===== config.mk =====
export PLATFORM = asap7
export DESIGN_NAME = store_narrow_flat
export DESIGN_NICKNAME = d
export VERILOG_FILES = /design/src/rtl/store_narrow_if.sv /design/src/rtl/store_narrow.sv /design/src/flat_wrapper.sv
export SDC_FILE = /design/constraint.sdc
export NUM_CORES = 1
export LEC_CHECK = 0
export CORE_MARGIN = 1
export CORE_UTILIZATION = 55
export CORNER = TC
export DETAILED_ROUTE_END_ITERATION = 8
export DONT_BUFFER_PORTS = 1
export GPL_TIMING_DRIVEN = 0
export PLACE_DENSITY = 0.76
export SLEW_MARGIN = 0
export SYNTH_ARGS = -nofsm -noshare
export SYNTH_HDL_FRONTEND = slang
export SYNTH_SLANG_ARGS = --single-unit

===== constraint.sdc =====
# times in ps, capacitances in fF
create_clock -name clk_in -period 310 [get_ports clk_in]
set_input_delay 46.5 -clock clk_in [delete_from_list [all_inputs] [get_ports clk_in]]
set_output_delay 46.5 -clock clk_in [all_outputs]
set_load 3 [all_outputs]

===== src/rtl/store_narrow_if.sv =====
// store_narrow_if: request-side and memory-write-side bundle for store_narrow.
// The slave modport is the packer's view; master is the requester/memory view.
`default_nettype none

interface store_narrow_if #(
   parameter int ADDR_W = 32
);
   logic              reqValid_in;
   logic              reqReady_out;
   logic [ADDR_W-1:0] addr_in;
   logic [31:0]       word_in;
   logic [1:0]        size_in;
   logic              memValid_out;
   logic              memReady_in;
   logic [ADDR_W-1:0] memAddr_out;
   logic [15:0]       memData_out;
   logic [1:0]        memByteEn_out;
   logic              done_out;
   logic              misalign_out;

   modport slave (
      input  reqValid_in, addr_in, word_in, size_in, memReady_in,
      output reqReady_out, memValid_out, memAddr_out, memData_out,
             memByteEn_out, done_out, misalign_out
   );

   modport master (
      output reqValid_in, addr_in, word_in, size_in, memReady_in,
      input  reqReady_out, memValid_out, memAddr_out, memData_out,
             memByteEn_out, done_out, misalign_out
   );
endinterface

`default_nettype wire


===== src/rtl/store_narrow.sv =====
// store_narrow: packs byte/half/word stores onto a 16-bit little-endian write port.
// Define MISALIGN_TRAP_EN to drop misaligned half/word stores with a misalign pulse.
`default_nettype none

module store_narrow #(
   parameter int ADDR_W = 32
) (
   input  logic          clk_in,
   input  logic          rst_n_in,
   store_narrow_if.slave bus
);
   typedef enum logic [1:0] {
      IDLE    = 2'd0,
      BEAT_LO = 2'd1,
      BEAT_HI = 2'd2
   } state_t;

   state_t            state;
   logic              req_ready;
   logic              mem_valid;
   logic [ADDR_W-1:0] mem_addr;
   logic [15:0]       mem_data;
   logic [1:0]        mem_be;
   logic              done;
   logic              two_beats;
   logic [15:0]       hi_data;

   logic              trap;
   logic [ADDR_W-1:0] half_addr;
   logic [ADDR_W-1:0] word_addr;

   assign half_addr = {bus.addr_in[ADDR_W-1:1], 1'b0};
   // Word stores always start on a 4-byte boundary; misaligned low bits are dropped.
   assign word_addr = {bus.addr_in[ADDR_W-1:2], 2'b00};

`ifdef MISALIGN_TRAP_EN
   logic misalign;
   assign trap = (bus.size_in == 2'b01 && bus.addr_in[0]) ||
                 (bus.size_in == 2'b10 && bus.addr_in[1:0] != 2'b00);
   assign bus.misalign_out = misalign;
`else
   assign trap             = 1'b0;
   assign bus.misalign_out = 1'b0;
`endif

   always_ff @(posedge clk_in or negedge rst_n_in) begin
      if (!rst_n_in) begin
         state     <= IDLE;
         req_ready <= 1'b1;
         mem_valid <= 1'b0;
         mem_addr  <= '0;
         mem_data  <= '0;
         mem_be    <= '0;
         done      <= 1'b0;
         two_beats <= 1'b0;
         hi_data   <= '0;
`ifdef MISALIGN_TRAP_EN
         misalign  <= 1'b0;
`endif
      end else begin
         done <= 1'b0;
`ifdef MISALIGN_TRAP_EN
         misalign <= 1'b0;
`endif
         case (state)
            IDLE: begin
               if (bus.reqValid_in) begin
                  if (trap) begin
                     done <= 1'b1;
`ifdef MISALIGN_TRAP_EN
                     misalign <= 1'b1;
`endif
                  end else begin
                     case (bus.size_in)
                        2'b00: begin
                           mem_addr  <= half_addr;
                           mem_data  <= {bus.word_in[7:0], bus.word_in[7:0]};
                           mem_be    <= bus.addr_in[0] ? 2'b10 : 2'b01;
                           two_beats <= 1'b0;
                           mem_valid <= 1'b1;
                           req_ready <= 1'b0;
                           state     <= BEAT_LO;
                        end
                        2'b01: begin
                           mem_addr  <= half_addr;
                           mem_data  <= bus.word_in[15:0];
                           mem_be    <= 2'b11;
                           two_beats <= 1'b0;
                           mem_valid <= 1'b1;
                           req_ready <= 1'b0;
                           state     <= BEAT_LO;
                        end
                        2'b10: begin
                           mem_addr  <= word_addr;
                           mem_data  <= bus.word_in[15:0];
                           mem_be    <= 2'b11;
                           two_beats <= 1'b1;
                           hi_data   <= bus.word_in[31:16];
                           mem_valid <= 1'b1;
                           req_ready <= 1'b0;
                           state     <= BEAT_LO;
                        end
                        default: begin
                           // Reserved size: retire immediately with no beats.
                           done <= 1'b1;
                        end
                     endcase
                  end
               end
            end
            BEAT_LO: begin
               if (bus.memReady_in) begin
                  if (two_beats) begin
                     mem_addr <= mem_addr + ADDR_W'(2);
                     mem_data <= hi_data;
                     state    <= BEAT_HI;
                  end else begin
                     mem_valid <= 1'b0;
                     req_ready <= 1'b1;
                     done      <= 1'b1;
                     state     <= IDLE;
                  end
               end
            end
            BEAT_HI: begin
               if (bus.memReady_in) begin
                  mem_valid <= 1'b0;
                  req_ready <= 1'b1;
                  done      <= 1'b1;
                  state     <= IDLE;
               end
            end
            default: begin
               mem_valid <= 1'b0;
               req_ready <= 1'b1;
               state     <= IDLE;
            end
         endcase
      end
   end

   assign bus.reqReady_out  = req_ready;
   assign bus.memValid_out  = mem_valid;
   assign bus.memAddr_out   = mem_addr;
   assign bus.memData_out   = mem_data;
   assign bus.memByteEn_out = mem_be;
   assign bus.done_out      = done;
endmodule

`default_nettype wire


===== src/flat_wrapper.sv =====
// flat-port wrapper written by rule: the top's interface ports become plain ports
module store_narrow_flat 
#(
   parameter int ADDR_W = 32
)
  (clk_in, rst_n_in, bus_reqValid_in, bus_addr_in, bus_word_in, bus_size_in, bus_memReady_in, bus_reqReady_out, bus_memValid_out, bus_memAddr_out, bus_memData_out, bus_memByteEn_out, bus_done_out, bus_misalign_out);
  store_narrow_if #(.ADDR_W(ADDR_W)) bus_i ();
  input  logic clk_in;
  input  logic rst_n_in;
  input wire logic [$bits(bus_i.reqValid_in)-1:0] bus_reqValid_in;
  input wire logic [$bits(bus_i.addr_in)-1:0] bus_addr_in;
  input wire logic [$bits(bus_i.word_in)-1:0] bus_word_in;
  input wire logic [$bits(bus_i.size_in)-1:0] bus_size_in;
  input wire logic [$bits(bus_i.memReady_in)-1:0] bus_memReady_in;
  output wire logic [$bits(bus_i.reqReady_out)-1:0] bus_reqReady_out;
  output wire logic [$bits(bus_i.memValid_out)-1:0] bus_memValid_out;
  output wire logic [$bits(bus_i.memAddr_out)-1:0] bus_memAddr_out;
  output wire logic [$bits(bus_i.memData_out)-1:0] bus_memData_out;
  output wire logic [$bits(bus_i.memByteEn_out)-1:0] bus_memByteEn_out;
  output wire logic [$bits(bus_i.done_out)-1:0] bus_done_out;
  output wire logic [$bits(bus_i.misalign_out)-1:0] bus_misalign_out;
  assign bus_i.reqValid_in = bus_reqValid_in;
  assign bus_i.addr_in = bus_addr_in;
  assign bus_i.word_in = bus_word_in;
  assign bus_i.size_in = bus_size_in;
  assign bus_i.memReady_in = bus_memReady_in;
  assign bus_reqReady_out = bus_i.reqReady_out;
  assign bus_memValid_out = bus_i.memValid_out;
  assign bus_memAddr_out = bus_i.memAddr_out;
  assign bus_memData_out = bus_i.memData_out;
  assign bus_memByteEn_out = bus_i.memByteEn_out;
  assign bus_done_out = bus_i.done_out;
  assign bus_misalign_out = bus_i.misalign_out;
  store_narrow #(.ADDR_W(ADDR_W)) u_core (.clk_in(clk_in), .rst_n_in(rst_n_in), .bus(bus_i));
endmodule

; ---- Yosys cells after proc, flatten, opt, wreduce, memory -nomap -nowiden
; Index checks and enable logic that the tools add are counted.
[word_totals]
ff_bits = 72
in_bits = 70
output_inout_bits = 54
word_cells = 74
[op_classes]
n_addsub = 1
eq_ne = 12
mux = 37
reduce_logical = 15
[op_table]
columns = operator, n
row1 = 32-bit one-hot mux with 2 select lines, 2
row2 = 32-bit 2-to-1 mux, 3
row3 = 16-bit one-hot mux with 2 select lines, 2
row4 = 16-bit 2-to-1 mux, 3
row5 = 32-bit by 2-bit adder with 32-bit output (second input constant), 1
row6 = 1-bit 2-to-1 mux, 15
row7 = 5-bit AND reduction, 3
row8 = 2-bit 2-to-1 mux, 6
row9 = 2-bit inequality test (second input constant), 5
row10 = 1-bit one-hot mux with 3 select lines, 3
row11 = 3-bit AND reduction, 3
row12 = 3-bit inequality test (second input constant), 2
row13 = 2-bit one-hot mux with 3 select lines, 1
row14 = 2-bit nonzero test, 3
row15 = 2-bit by 1-bit equality test with 1-bit output (second input constant), 2
row16 = 2-bit equality test (second input constant), 2
row17 = 2-bit zero test, 2
row18 = 2-bit one-hot mux with 2 select lines, 1
row19 = 4-bit AND reduction, 1
row20 = 2-bit OR reduction, 2
row21 = 3-bit OR reduction, 1
row22 = 2-bit by 1-bit inequality test with 1-bit output (second input constant), 1
row23 = 1-bit one-hot mux with 2 select lines, 1

; ---- Depth between registers and ports, before layout
; Gate-level depths: netlist of run 1.
[depth]
ltp_word = 5
ltp_mapped = 8

; ---- Least setup slack after synthesis of run 1
; OpenSTA, ideal clock, no wires.
[synth_timing]
path_type = register to register
from = register u_core.mem_addr[4] (netlist: u_core.bus.memAddr_out[4])
to = register u_core.mem_addr[29] (netlist: u_core.bus.memAddr_out[29])
arrival_time_ps = 300.7
slack_ps = -18.4
path_stages_with_launch = 8
n_path_buf = 2
period_less_slack_ps = 328.4
cell_sequence = DFFASRHQNx1 -> OR5x1 -> BUFx3 -> OR5x1 -> BUFx6f -> OR4x1 -> AO21x1 -> AOI22x1
[synth_between]
elab_chain_len = 4
[synth_rtl]
columns = element, line_no
row1 = from (decl), store_narrow.sv:21  ; logic [ADDR_W-1:0] mem_addr;
row2 = from (signal assigned), store_narrow.sv:76  ; mem_addr <= half_addr;
row3 = from (signal assigned), store_narrow.sv:85  ; mem_addr <= half_addr;
row4 = from (signal assigned), store_narrow.sv:94  ; mem_addr <= word_addr;
row5 = 32-bit by 2-bit adder with 32-bit output, store_narrow.sv:114  ; mem_addr <= mem_addr + ADDR_W'(2);
row6 = 32-bit 2-to-1 mux, store_narrow.sv:113  ; if (two_beats) begin
row7 = 32-bit 2-to-1 mux, store_narrow.sv:112  ; if (bus.memReady_in) begin
row8 = 32-bit one-hot mux with 2 select lines, store_narrow.sv:65  ; case (state)
; Every way passes these cells. The select of a mux whose other input is x is not followed.
; A chain may end at the register's enable or synchronous reset.

; ---- Worst setup path in the final report of run 1
[layout_timing]
from = register u_core.mem_addr[5] (netlist: u_core.bus.memAddr_out[5])
to = register u_core.mem_addr[29] (netlist: u_core.bus.memAddr_out[29])
; The elaborated chain is that of the path after synthesis.

==> results of run 1 <==
==> stage by stage <==
stage / cell area [µm²] / utilization / TNS (ps) / hold WS (ps)
after floorplan: 65.0 / - / -107 / 19.8
after global placement: 67.3 / 0.604 / -914 / 26.7
after detailed placement: 67.3 / 0.604 / -1036 / 26.6
after CTS: 76.7 / 0.688 / -166 / 1.64
after global routing: 77.4 / 0.695 / -130 / 1.39
final: 77.4 / 0.695 / -111 / 7.34
==> flip-flops by register name, indices dropped and copies added, names as in the netlist <==
register and flops:
u_core.bus.memValid_out 1, u_core.bus.memAddr_out 31, u_core.hi_data 16, u_core.bus.memData_out 16
u_core.bus.memByteEn_out 2, u_core.two_beats 1, u_core.bus.reqReady_out 1, u_core.bus.done_out 1
u_core.state 2
==> cell families (layout without fill, tap and decap cells) <==
family / Yosys count / count (layout) / share of synthesized area
and+or+nand+nor: 125 / 125 / 0.190
other: 2 / 73 / 0.00141
DFF: 71 / 71 / 0.435
buffers and inverters: 95 / 215 / 0.0866
AOI/OAI and AO/OA: 167 / 167 / 0.288
==> placed cells by master (no fill, tap or decap), types with 3 or more instances in the layout <==
cell	synthesis	layout
OAI22x1	5	5
AO22x1	4	4
OA21x2	21	21
INVx1	59	59
NAND2x1	19	17
DFFASRHQNx1	71	71
OR4x1	20	19
BUFx3	3	32
OA211x2	19	19
OR3x1	26	26
NOR2x1	21	20
OR5x1	8	8
AOI22x1	16	16
AO21x1	71	70
BUFx4f	0	3
AND3x1	5	5
TIEHIx1	1	71
AOI21x1	10	10
OAI21x1	19	19
BUFx6f	2	6
BUFx2	29	105
OR2x2	9	9
AND2x2	11	11
==> per-layer routing <==
layer	share of wire	up-vias	routed length, µm	global-route usage
M2	0.30	2884	507	0.258
M4	0.15	80	257	0.0545
M6	0	0	0	0
M7	0	-	0	0
M3	0.51	482	862	0.279
M5	0.034	0	57	0.0334
M1	-	1902	-	-
==> power by group through the flow <==
stage	Sequential [µW]	Combinational, µW	Clock, µW
3_5_place_dp	579	614	0
3_3_place_gp	576	608	0
6_report	563	715	158
5_1_grt	570	745	168
2_1_floorplan	558	548	0
4_1_cts	561	694	159
==> critical path, cell delays in order (launching register included) <==
cell,delay (ps)
DFFASRHQNx1,71
OR5x1,63
OR5x1,63
BUFx6f,27
OR4x1,39
AO21x1,25
AOI22x1,15
==> area by class of cell <==
class / count / area share
clock buffer: 10 / 0.0111
inverter: 61 / 0.0348
buffer: 33 / 0.0395
clock inverter: 6 / 0.00678
timing repair buffer: 105 / 0.105
tie: 73 / 0.0412
multi-input combinational: 292 / 0.384
sequential: 71 / 0.348
tap: 78 / 0.0294
==> how the worst max path moves through the flow <==
stage,to,cells past startpoint,start,slack [ps]
detailed placement,u_core.bus.memAddr_out[29]$_DFFE_PN0P_,7,u_core.bus.memAddr_out[4]$_DFFE_PN0P_,-39
global route,u_core.bus.memAddr_out[29]$_DFFE_PN0P_,6,u_core.bus.memAddr_out[1]$_DFFE_PN0P_,-15
finish,u_core.bus.memAddr_out[29]$_DFFE_PN0P_,6,u_core.bus.memAddr_out[5]$_DFFE_PN0P_,-15
global placement,u_core.bus.memAddr_out[29]$_DFFE_PN0P_,7,u_core.bus.memAddr_out[4]$_DFFE_PN0P_,-35
CTS,u_core.bus.memAddr_out[29]$_DFFE_PN0P_,7,u_core.bus.memAddr_out[1]$_DFFE_PN0P_,-18
floorplan,u_core.bus.memAddr_out[29]$_DFFE_PN0P_,7,u_core.bus.memAddr_out[4]$_DFFE_PN0P_,-18
==> what timing repair did <==
item / in CTS / in global routing
gates cloned: 1 / 1
hold endpoints to repair: 127 / 11
endpoints found under the setup margin: 43 / 36
hold buffers: 81 / 1
setup buffers: 17 / 4
pin swaps: 9 / 6
==> impl_results.md, run 1 <==
- Vias in the first global route: 5084
- Post-layout power: between 1000 and 1500 µW
- Hold path endpoint: u_core.state[0]$_DFFE_PN0P_
- Largest net degree at the start of global routing: between 70 and 80
- First-pass GRT wire length: between 2000 and 3000 µm
- First drt pass iteration count: 4
- Post-Synthesis Cells: 460
- Data required time of the worst path: about 360 ps
- CP Class: register to register
- Clock-pin slew on the worst setup and hold paths: approximately 42 ps
- Share of total power in sequential cells: 0.392
- Max H-tree Level: 3
- Maximum frequency from static timing analysis: 3080 MHz
- Library cell occupying the most area in the post-synthesis netlist: DFFASRHQNx1
- Synth-to-Final Area Change: 25.0%
- Initial Utilization: 0.556
- Most instantiated cells after synthesis: AO21x1, DFFASRHQNx1, INVx1, BUFx2, OR3x1
- Gpl congestion: roughly 0.58
- Finished Layout Cells: ~730
- Failing checks: setup timing
- Routed length per instance: between 2 and 2.5 µm
- Total setup violations reported at the end of the flow: 12
- Total power divided by cell area: between 15000 and 20000 nW/µm²
- Setup repair after global routing missed its margin: true
- GRT Util Overall: 0.128
- Async set-or-reset flop fraction in the synthesized netlist: 1.00
- Critical Path Sink Type: register
- Detail Route Antenna Nets: 0
- Detailed-route vias per instance: about 7.3
- #FFs+latches synth: between 70 and 80
- Max-cap violation count: 0
- Type of the most critical hold path: input port to register
- ANT cells: 0
- Hold Crit Start: bus_memReady_in
- Register area share after synthesis: 0.435
- CTS tree: done
- Internal portion of total power: slightly below 800 µW
- Area of the multi-input gates: ~30 µm²
- Clock network latency to the later pin of the worst-skew pair: between 60 and 70 ps
- WL final: ~1700 µm
- Mean area per synthesized cell: between 0.1 and 0.15 µm²
- Chip width: roughly 13 µm
- Combinational power share: 0.498
- Hold path cells: 3
- Half-perimeter wire length after detailed placement: 1170 µm
- Area occupied by registers: about 27 µm²
- CP max FO: 5
- Worst Reg2Reg Path Length in Cells: 6
- Top post-synthesis cells by area: DFFASRHQNx1, AO21x1, INVx1
- Final worst path period need: ~320 ps
- Floorplan row count: 39
- Warnings, synthesis: 1
- Status: complete, but fails checks
- Clock Tree Buf Depth: 2
- Reg-to-reg critical path endpoint: u_core.bus.memAddr_out[29]$_DFFE_PN0P_
- Switch share: 0.448
- Cell Count Post-Placement: roughly 600
- Total number of clock tree sinks: 71
- Most used flip-flop cell after synthesis: DFFASRHQNx1
- Share of final-layout standard cells stronger than drive strength 1: 0.344
- Fill cell count: around 630
- Peak VDD IR: between 8 and 9 mV
- Total CTS buffers: 9
- CTS Root Cell: BUFx2
- Final hold violations: 0
- Leak: roughly 0.054 µW
- Kind of start point of the critical path: register
- Transition at the pin with the smallest max-transition slack: roughly 130 ps
- Netlist area before placement: slightly above 60 µm²
- Final number of max-transition violations: 0
- Clock Power Share: 0.110
- Startpoint of the most critical register-to-register path: u_core.bus.memAddr_out[5]$_DFFE_PN0P_
- Setup slack after placement: -38.6 ps
- Worst reg-to-reg setup slack: -15 ps
- Overflow left after global routing: 0
- Worst Clk Skew: ~7.0 ps
- Relative slew slack: 0.596
- Worst path setup slack after routing: -15.0 ps
- Post-route fraction of the period consumed by the critical path: 1.05
- Core outline area: 111 µm²
- Number of library cell types mapped by synthesis: 29
- Input/output buffers: 0
- Area enclosed by the die boundary: approximately 160 µm²
- Final routed DRC violation total: 0
- Arrival time at the worst endpoint: 371 ps
- Total I/O pin count: 124
- Net count reported at finish: slightly above 700
- Area share of the leading cell type in the synthesized netlist: 0.435
- Vertical extent of the die: about 13 µm
- Net switching power: 644 µW
- Number of DRC markers after the initial detailed-route iteration: about 110
- Vias post-DR: around 5300
Power figures use the tool's default switching activity.
==> inputs of run 2 (changes only) <==
--- a/config.mk
+++ b/config.mk
@@ -5,13 +5,14 @@
 export SDC_FILE = /design/constraint.sdc
 export NUM_CORES = 1
 export LEC_CHECK = 0
+export CORE_ASPECT_RATIO = 1.25
 export CORE_MARGIN = 1
 export CORE_UTILIZATION = 55
 export CORNER = TC
 export DETAILED_ROUTE_END_ITERATION = 8
 export DONT_BUFFER_PORTS = 1
 export GPL_TIMING_DRIVEN = 0
-export PLACE_DENSITY = 0.76
+export PLACE_DENSITY = 0.84
 export SLEW_MARGIN = 0
 export SYNTH_ARGS = -nofsm -noshare
 export SYNTH_HDL_FRONTEND = slang
==> run 2 against run 1 <==
  * Core utilization down 0.32 points
  * Final area down 2.0%
  * Critical path type unchanged
  * The run still ends with setup timing unresolved
  * Die area up 0.17%
==> impl_results.md, run 2 (synthesis gave the netlist of run 1 again) <==
- Failing checks: setup timing
- M4 routed WL: 256 µm (-0.39%)
- WL M2: 494 µm (-2.6%)
- Final number of max-transition violations: 0 (unchanged)
- Arrival time at the worst endpoint: 366 ps (-4 ps)
- Total number of clock tree sinks: 71 (unchanged)
- Vias in the first global route: 4912 (-3.4%)
- Half-perimeter wire length after detailed placement: 1190 µm (+1.5%)
- Switch share: 0.436 (-0.0123)
- Transition at the pin with the smallest max-transition slack: 114 ps (-15.0 ps)
- CTS Root Cell: BUFx4
- Hold path cells: 3 (unchanged)
- Area occupied by registers: 26.9 µm² (unchanged)
- Worst path setup slack after routing: -11.2 ps (+3.79 ps)
- Vias post-DR: 5210 (-2.6%)
- Leak: 0.0532 µW (-2.3%)
- Delay-heaviest family, CP: simple AND/OR/NAND/NOR gates
- Internal portion of total power: 826 µW (+4.1%)
- Routed M3 length: 832 µm (-3.5%)
- Kind of start point of the critical path: register
- Clock network latency to the later pin of the worst-skew pair: 65 ps (-3 ps)
- CP peak stage delay: 66 ps (-4 ps)
- Final hold violations: 0 (unchanged)
- Final worst path period need: 321 ps (-3.79 ps)
- Status: complete, but fails checks
- CP Class: register to register
- Final sum of negative setup slack: -54.2 ps (+56.5 ps)
- Critical Path Sink Type: register
- Clock Tree Buf Depth: 2 (unchanged)
- Relative slew slack: 0.642 (+0.0469)
- Cells traversed along the worst timing path: OR5x1 > OR5x1 > BUFx6f > OR4x1 > AO21x1 > AOI22x1
- Worst Clk Skew: 4.12 ps (-2.90 ps)
- Area of the multi-input gates: 29.7 µm² (-0.20%)
- Input/output buffers: 0 (unchanged)
- Area enclosed by the die boundary: 159 µm² (+0.17%)
- ANT cells: 0 (unchanged)
- Overflow left after global routing: 0 (unchanged)
- Hold Crit Start: bus_addr_in[26]
- Combinational power share: 0.475 (-0.023)
- Total CTS buffers: 9 (unchanged)
- Peak VDD IR: 8.53 mV (+3.1%)
- CP max stage cell: DFFASRHQNx1
- Worst reg-to-reg setup slack: -11 ps (+4 ps)
- Total I/O pin count: 124 (unchanged)
- Initial Utilization: 0.565 (+0.00879)
- Net switching power: 638 µW (-0.97%)
- Net count reported at finish: 685 (-4.3%)
- Fill cell count: 563 (-9.9%)
- Type of the most critical hold path: input port to register
- Reg-to-reg critical path endpoint: u_core.bus.memAddr_out[29]$_DFFE_PN0P_
- Hold slack final: 0.682 ps (-6.66 ps)
- Startpoint of the most critical register-to-register path: u_core.bus.memAddr_out[5]$_DFFE_PN0P_
- Number of flip-flops in the largest register: 31 (unchanged)
- Final routed DRC violation total: 0 (unchanged)
- Detail Route Antenna Nets: 0 (unchanged)
- Number of DRC markers after the initial detailed-route iteration: 198 (+75%)
- Max H-tree Level: 3 (unchanged)
- CTS tree: done
- Routed length per instance: 2.38 µm (+3.1%)
- Gpl congestion: 0.576 (-0.10%)
- Floorplan row count: 43 (+10%)
- Setup repair after global routing missed its margin: true
- Largest net degree at the start of global routing: 72 (unchanged)
- WL final: 1680 µm (-0.18%)
- Share of final-layout standard cells stronger than drive strength 1: 0.310 (-0.0344)
- Maximum frequency from static timing analysis: 3110 MHz (+1.2%)
- Hold path endpoint: u_core.bus.memAddr_out[26]$_DFFE_PN0P_
- First drt pass iteration count: 4 (unchanged)
- Core outline area: 110 µm² (-1.6%)
- Share of total power in sequential cells: 0.386 (-0.006)
- Vertical extent of the die: 13.9 µm (+9.9%)
- Data required time of the worst path: 355 ps (about the same)
- Most used cell, CP: OR5x1
- Total power divided by cell area: 19300 nW/µm² (+3.9%)
- Detailed-route vias per instance: 7.38 (+0.59%)
- GRT Util Overall: 0.128 (-0.000390)
- Synth-to-Final Area Change: 22.5%
- Chip width: 11.5 µm (-8.9%)
- Number of buffers and inverters on the critical path: 1 (unchanged)
- Post-route fraction of the period consumed by the critical path: 1.04 (-0.0122)
- Worst Reg2Reg Path Length in Cells: 6 (unchanged)
- Commonest non-fill, non-tap cells in the layout: BUFx2, DFFASRHQNx1, TIEHIx1
- Clock-pin slew on the worst setup and hold paths: 25 ps (-17 ps)
- CP max FO: 5 (unchanged)
- Clock Power Share: 0.139 (+0.029)
- Max-cap violation count: 0 (unchanged)
- First-pass GRT wire length: 2560 µm (-1.9%)
- Total setup violations reported at the end of the flow: 10 (-2)
## run 2: final cells by class
class	count	share of cell area
multi-input cells	292	0.392
flip-flops and latches	71	0.355
repair buffers	74	0.0786
tie cells	73	0.0421
plain buffers	33	0.0398
inverters	61	0.0355
well taps	86	0.0331
clock buffers	13	0.0211
clock inverters	3	0.00346
## run 2: power groups by stage
stage                     clock network [µW]  registers [µW]  logic (µW)
after detailed placement                   0             579         617
after floorplan                            0             558         548
after global placement                     0             575         608
after global routing                     210             572         722
final                                    204             564         695
after CTS                                201             564         676
## run 2: how the worst max path moves through the flow
stage | startpoint | endpoint | slack, ps | cells after the start
detailed placement | u_core.bus.memAddr_out[4]$_DFFE_PN0P_ | u_core.bus.memAddr_out[29]$_DFFE_PN0P_ | -37 | 7
CTS | u_core.bus.memAddr_out[1]$_DFFE_PN0P_ | u_core.bus.memAddr_out[30]$_DFFE_PN0P_ | -10 | 7
global route | u_core.bus.memAddr_out[5]$_DFFE_PN0P_ | u_core.bus.memAddr_out[29]$_DFFE_PN0P_ | -16 | 6
global placement | u_core.bus.memAddr_out[4]$_DFFE_PN0P_ | u_core.bus.memAddr_out[29]$_DFFE_PN0P_ | -37 | 7
floorplan | u_core.bus.memAddr_out[4]$_DFFE_PN0P_ | u_core.bus.memAddr_out[29]$_DFFE_PN0P_ | -18 | 7
finish | u_core.bus.memAddr_out[5]$_DFFE_PN0P_ | u_core.bus.memAddr_out[29]$_DFFE_PN0P_ | -11 | 6
## run 2: repair_timing
action / 4_1_cts / 5_1_grt
hold buffers: 43 / 10
pin swaps: 11 / 9
setup endpoints to repair: 43 / 38
hold endpoints to repair: 106 / 10
setup buffers: 16 / 3
gates cloned: 1 / 1
## run 2: worst min-delay path: cells and delay by family
family         cells  cell delay [ps]
AO/OA/AOI/OAI      3               35
## run 2: routing by layer
layer / vias up / GRT usage
M7: - / 0
M6: 0 / 0
M4: 88 / 0.0530
M1: 1840 / -
M3: 518 / 0.264
M2: 2762 / 0.254
M5: 2 / 0.0580
## run 2: through the flow
| step | util | std cells | setup WS [ps] | total power [µW] | area (µm²) |
|---|---|---|---|---|---|
| 3_5_place_dp | 0.616 | 617 | -37.3 | 1200 | 67.5 |
| 3_3_place_gp | 0.616 | 617 | -36.8 | 1180 | 67.5 |
| 2_1_floorplan | - | 531 | -18.4 | 1110 | 65.0 |
| 5_1_grt | 0.692 | 706 | -16.5 | 1500 | 75.9 |
| 4_1_cts | 0.681 | 693 | -10.4 | 1440 | 74.7 |
| 6_report | 0.692 | 706 | -11.2 | 1460 | 75.9 |
==> inputs of run 3 (changes only) <==
--- a/config.mk
+++ b/config.mk
@@ -13,6 +13,7 @@
 export DONT_BUFFER_PORTS = 1
 export GPL_TIMING_DRIVEN = 0
 export PLACE_DENSITY = 0.84
+export REMOVE_ABC_BUFFERS = 1
 export SLEW_MARGIN = 0
 export SYNTH_ARGS = -nofsm -noshare
 export SYNTH_HDL_FRONTEND = slang
==> run 3 against run 2 <==
  * The run still ends with setup timing unresolved
  * Sequential cell count is the same
  * Critical endpoint is now u_core.bus.memAddr_out[17]$_DFFE_PN0P_
  * Critical path depth stayed put
  * Via count down 3.5%
  * Non-clock buffer count shrank 28
  * Core utilization down 1.8 points
  * Hold slack improved by 3.4 ps
  * First-iteration DRC count up 7.6%
  * Global-route usage fell by 1.5 points
  * Combinational power shrank 5.3%
==> impl_results.md, run 3 (synthesis gave the netlist of run 1 again) <==
- Max-cap violation count: 0 (unchanged)
- Synth-to-Final Area Change: 19.3%
- Final routed DRC violation total: 0 (unchanged)
- Post-route fraction of the period consumed by the critical path: 1.01 (-0.0215)
- First drt pass iteration count: 6 (+2)
- Share of total power in sequential cells: 0.405 (+0.019)
- Clock-pin slew on the worst setup and hold paths: 21 ps (-4 ps)
- Worst Clk Skew: 4.06 ps (-0.0596 ps)
- Final Core Density: 0.674 (-0.0179)
- Vias post-DR: 5027 (-3.5%)
- Vertical extent of the die: 13.9 µm (unchanged)
- WL final: 1550 µm (-7.9%)
- Routed length per instance: 2.27 µm (-4.6%)
- Total setup violations reported at the end of the flow: 3 (-7)
- Clock Tree Buf Depth: 2 (unchanged)
- Floorplan row count: 43 (unchanged)
- Final number of max-transition violations: 0 (unchanged)
- GRT Util Overall: 0.113 (-0.0148)
- Gpl congestion: 0.558 (-3.1%)
- Area enclosed by the die boundary: 159 µm² (unchanged)
- CP max FO: 6 (+1)
- CTS Root Cell: BUFx4
- Peak VDD IR: 8.88 mV (+4.1%)
- Kind of start point of the critical path: register
- Overflow left after global routing: 0 (unchanged)
- Net count reported at finish: 661 (-3.5%)
- Type of the most critical hold path: input port to async pin
- Switch share: 0.436 (about the same)
- Core outline area: 110 µm² (unchanged)
- Initial Utilization: 0.565 (unchanged)
- Max H-tree Level: 3 (unchanged)
- WL M2: 476 µm (-3.6%)
- Combinational power share: 0.466 (-0.009)
- Final worst path period need: 315 ps (-6.66 ps)
- ANT cells: 0 (unchanged)
- CP Class: register to register
- Largest net degree at the start of global routing: 73 (+1.4%)
- Commonest non-fill, non-tap cells in the layout: DFFASRHQNx1, TIEHIx1, AO21x1
- Clock network latency to the later pin of the worst-skew pair: 64 ps (about the same)
- Total power divided by cell area: 19100 nW/µm² (-0.90%)
- Half-perimeter wire length after detailed placement: 968 µm (-19%)
- Transition at the pin with the smallest max-transition slack: 289 ps (+175 ps)
- Number of flip-flops in the largest register: 31 (unchanged)
- Total CTS buffers: 9 (unchanged)
- Number of DRC markers after the initial detailed-route iteration: 213 (+7.6%)
- Critical Path Sink Type: register
- Leak: 0.0488 µW (-8.2%)
- Failing checks: setup timing
- Post-layout power: 1410 µW (-3.5%)
- Topmost layer with routed signal wires: M5
- Vias in the first global route: 4538 (-7.6%)
- M4 routed WL: 220 µm (-14%)
- Total number of clock tree sinks: 71 (unchanged)
- Detailed-route vias per instance: 7.37 (-0.12%)
- Clock Power Share: 0.130 (-0.009)
- Internal portion of total power: 797 µW (-3.5%)
- Input/output buffers: 0 (unchanged)
- Share of final-layout standard cells stronger than drive strength 1: 0.282 (-0.0278)
- Routed M3 length: 797 µm (-4.2%)
- CTS tree: done
- Data required time of the worst path: 367 ps (+12 ps)
- Maximum frequency from static timing analysis: 3180 MHz (+2.1%)
- Total I/O pin count: 124 (unchanged)
- First-pass GRT wire length: 2330 µm (-9.1%)
- Setup repair after global routing missed its margin: true
- Arrival time at the worst endpoint: 372 ps (+6 ps)
- Final hold violations: 0 (unchanged)
- Detail Route Antenna Nets: 0 (unchanged)
- Worst path setup slack after routing: -4.53 ps (+6.66 ps)
- Net switching power: 616 µW (-3.4%)
- Chip width: 11.5 µm (unchanged)
- Status: complete, but fails checks
- Relative slew slack: 0.0972 (-0.545)
[run 3: cell count changes in the layout (fill, tap and decap cells not counted), moves of 2 or more]
cell    before  now
AND2x2      11    9
AND2x6       0    2
BUFx2       71   58
BUFx3       25   19
BUFx4f       3    0
BUFx6f       8    3
OR5x2        0    2
[run 3: area by class of cell]
class | instances | area [µm²]
Inverter | 61 | 2.70
Sequential cell | 71 | 26.9
Tap cell | 86 | 2.51
Tie cell | 73 | 3.19
Fill cell | 552 | 35.8
Multi-Input combinational cell | 296 | 30.4
Clock buffer | 14 | 1.52
Timing Repair Buffer | 79 | 6.49
Clock inverter | 2 | 0.160
[run 3: per-layer routing]
layer | GRT usage | up-vias
M1 | - | 1801
M2 | 0.229 | 2667
M3 | 0.237 | 488
M4 | 0.0605 | 71
M5 | 0.0276 | 0
M6 | 0 | 0
M7 | 0 | -
[run 3: timing repair]
item | 4_1_cts | 5_1_grt
setup buffers | 15 | 5
pin swaps | 9 | 11
setup endpoints to repair | 65 | 39
hold buffers | 34 | 22
hold endpoints to repair | 102 | 22
cloned | 2 | 2
[run 3: final timing paths]
kind                                                  startpoint                                     end  slack, ps  depth (start not counted)
max                        u_core.bus.memAddr_out[5]$_DFFE_PN0P_  u_core.bus.memAddr_out[17]$_DFFE_PN0P_         -5                          6
min reg2reg                  u_core.bus.memValid_out$_DFFE_PN0P_     u_core.bus.memValid_out$_DFFE_PN0P_         56                          1
max in group asynchronous                               rst_n_in     u_core.bus.reqReady_out$_DFFE_PN1P_        244                          2
min in group clk_in                               bus_addr_in[6]   u_core.bus.memAddr_out[6]$_DFFE_PN0P_          5                          3
max reg2reg                u_core.bus.memAddr_out[5]$_DFFE_PN0P_  u_core.bus.memAddr_out[17]$_DFFE_PN0P_         -5                          6
min                                                     rst_n_in  u_core.bus.memAddr_out[22]$_DFFE_PN0P_          4                          2
[run 3: worst max-delay path, cell delays in order, from the launching register on]
cell and delay [ps]:
DFFASRHQNx1 64, OR5x2 71, OR5x2 71, BUFx6f 25
OR4x1 35, OA21x2 19, OA21x2 24
[run 3: power by group through the flow]
stage | combinational, µW | sequential [µW] | clock (µW)
global placement | 569 | 584 | 0
global route | 686 | 581 | 194
detailed placement | 582 | 588 | 0
finish | 658 | 572 | 183
CTS | 627 | 572 | 185
floorplan | 517 | 566 | 0
[run 3: through the flow]
stage	TNS, ps	setup slack (ps)	hold slack (ps)	instance area (µm²)	std cells
finish	-6.13	-4.53	4.12	73.9	682
global placement	-6806	-169	26.6	64.9	583
detailed placement	-4345	-117	26.6	65.4	586
CTS	-11.1	-5.92	0.00110	71.5	653
floorplan	-3316	-97.8	19.8	62.4	497
global route	-106	-9.52	0.771	73.9	682
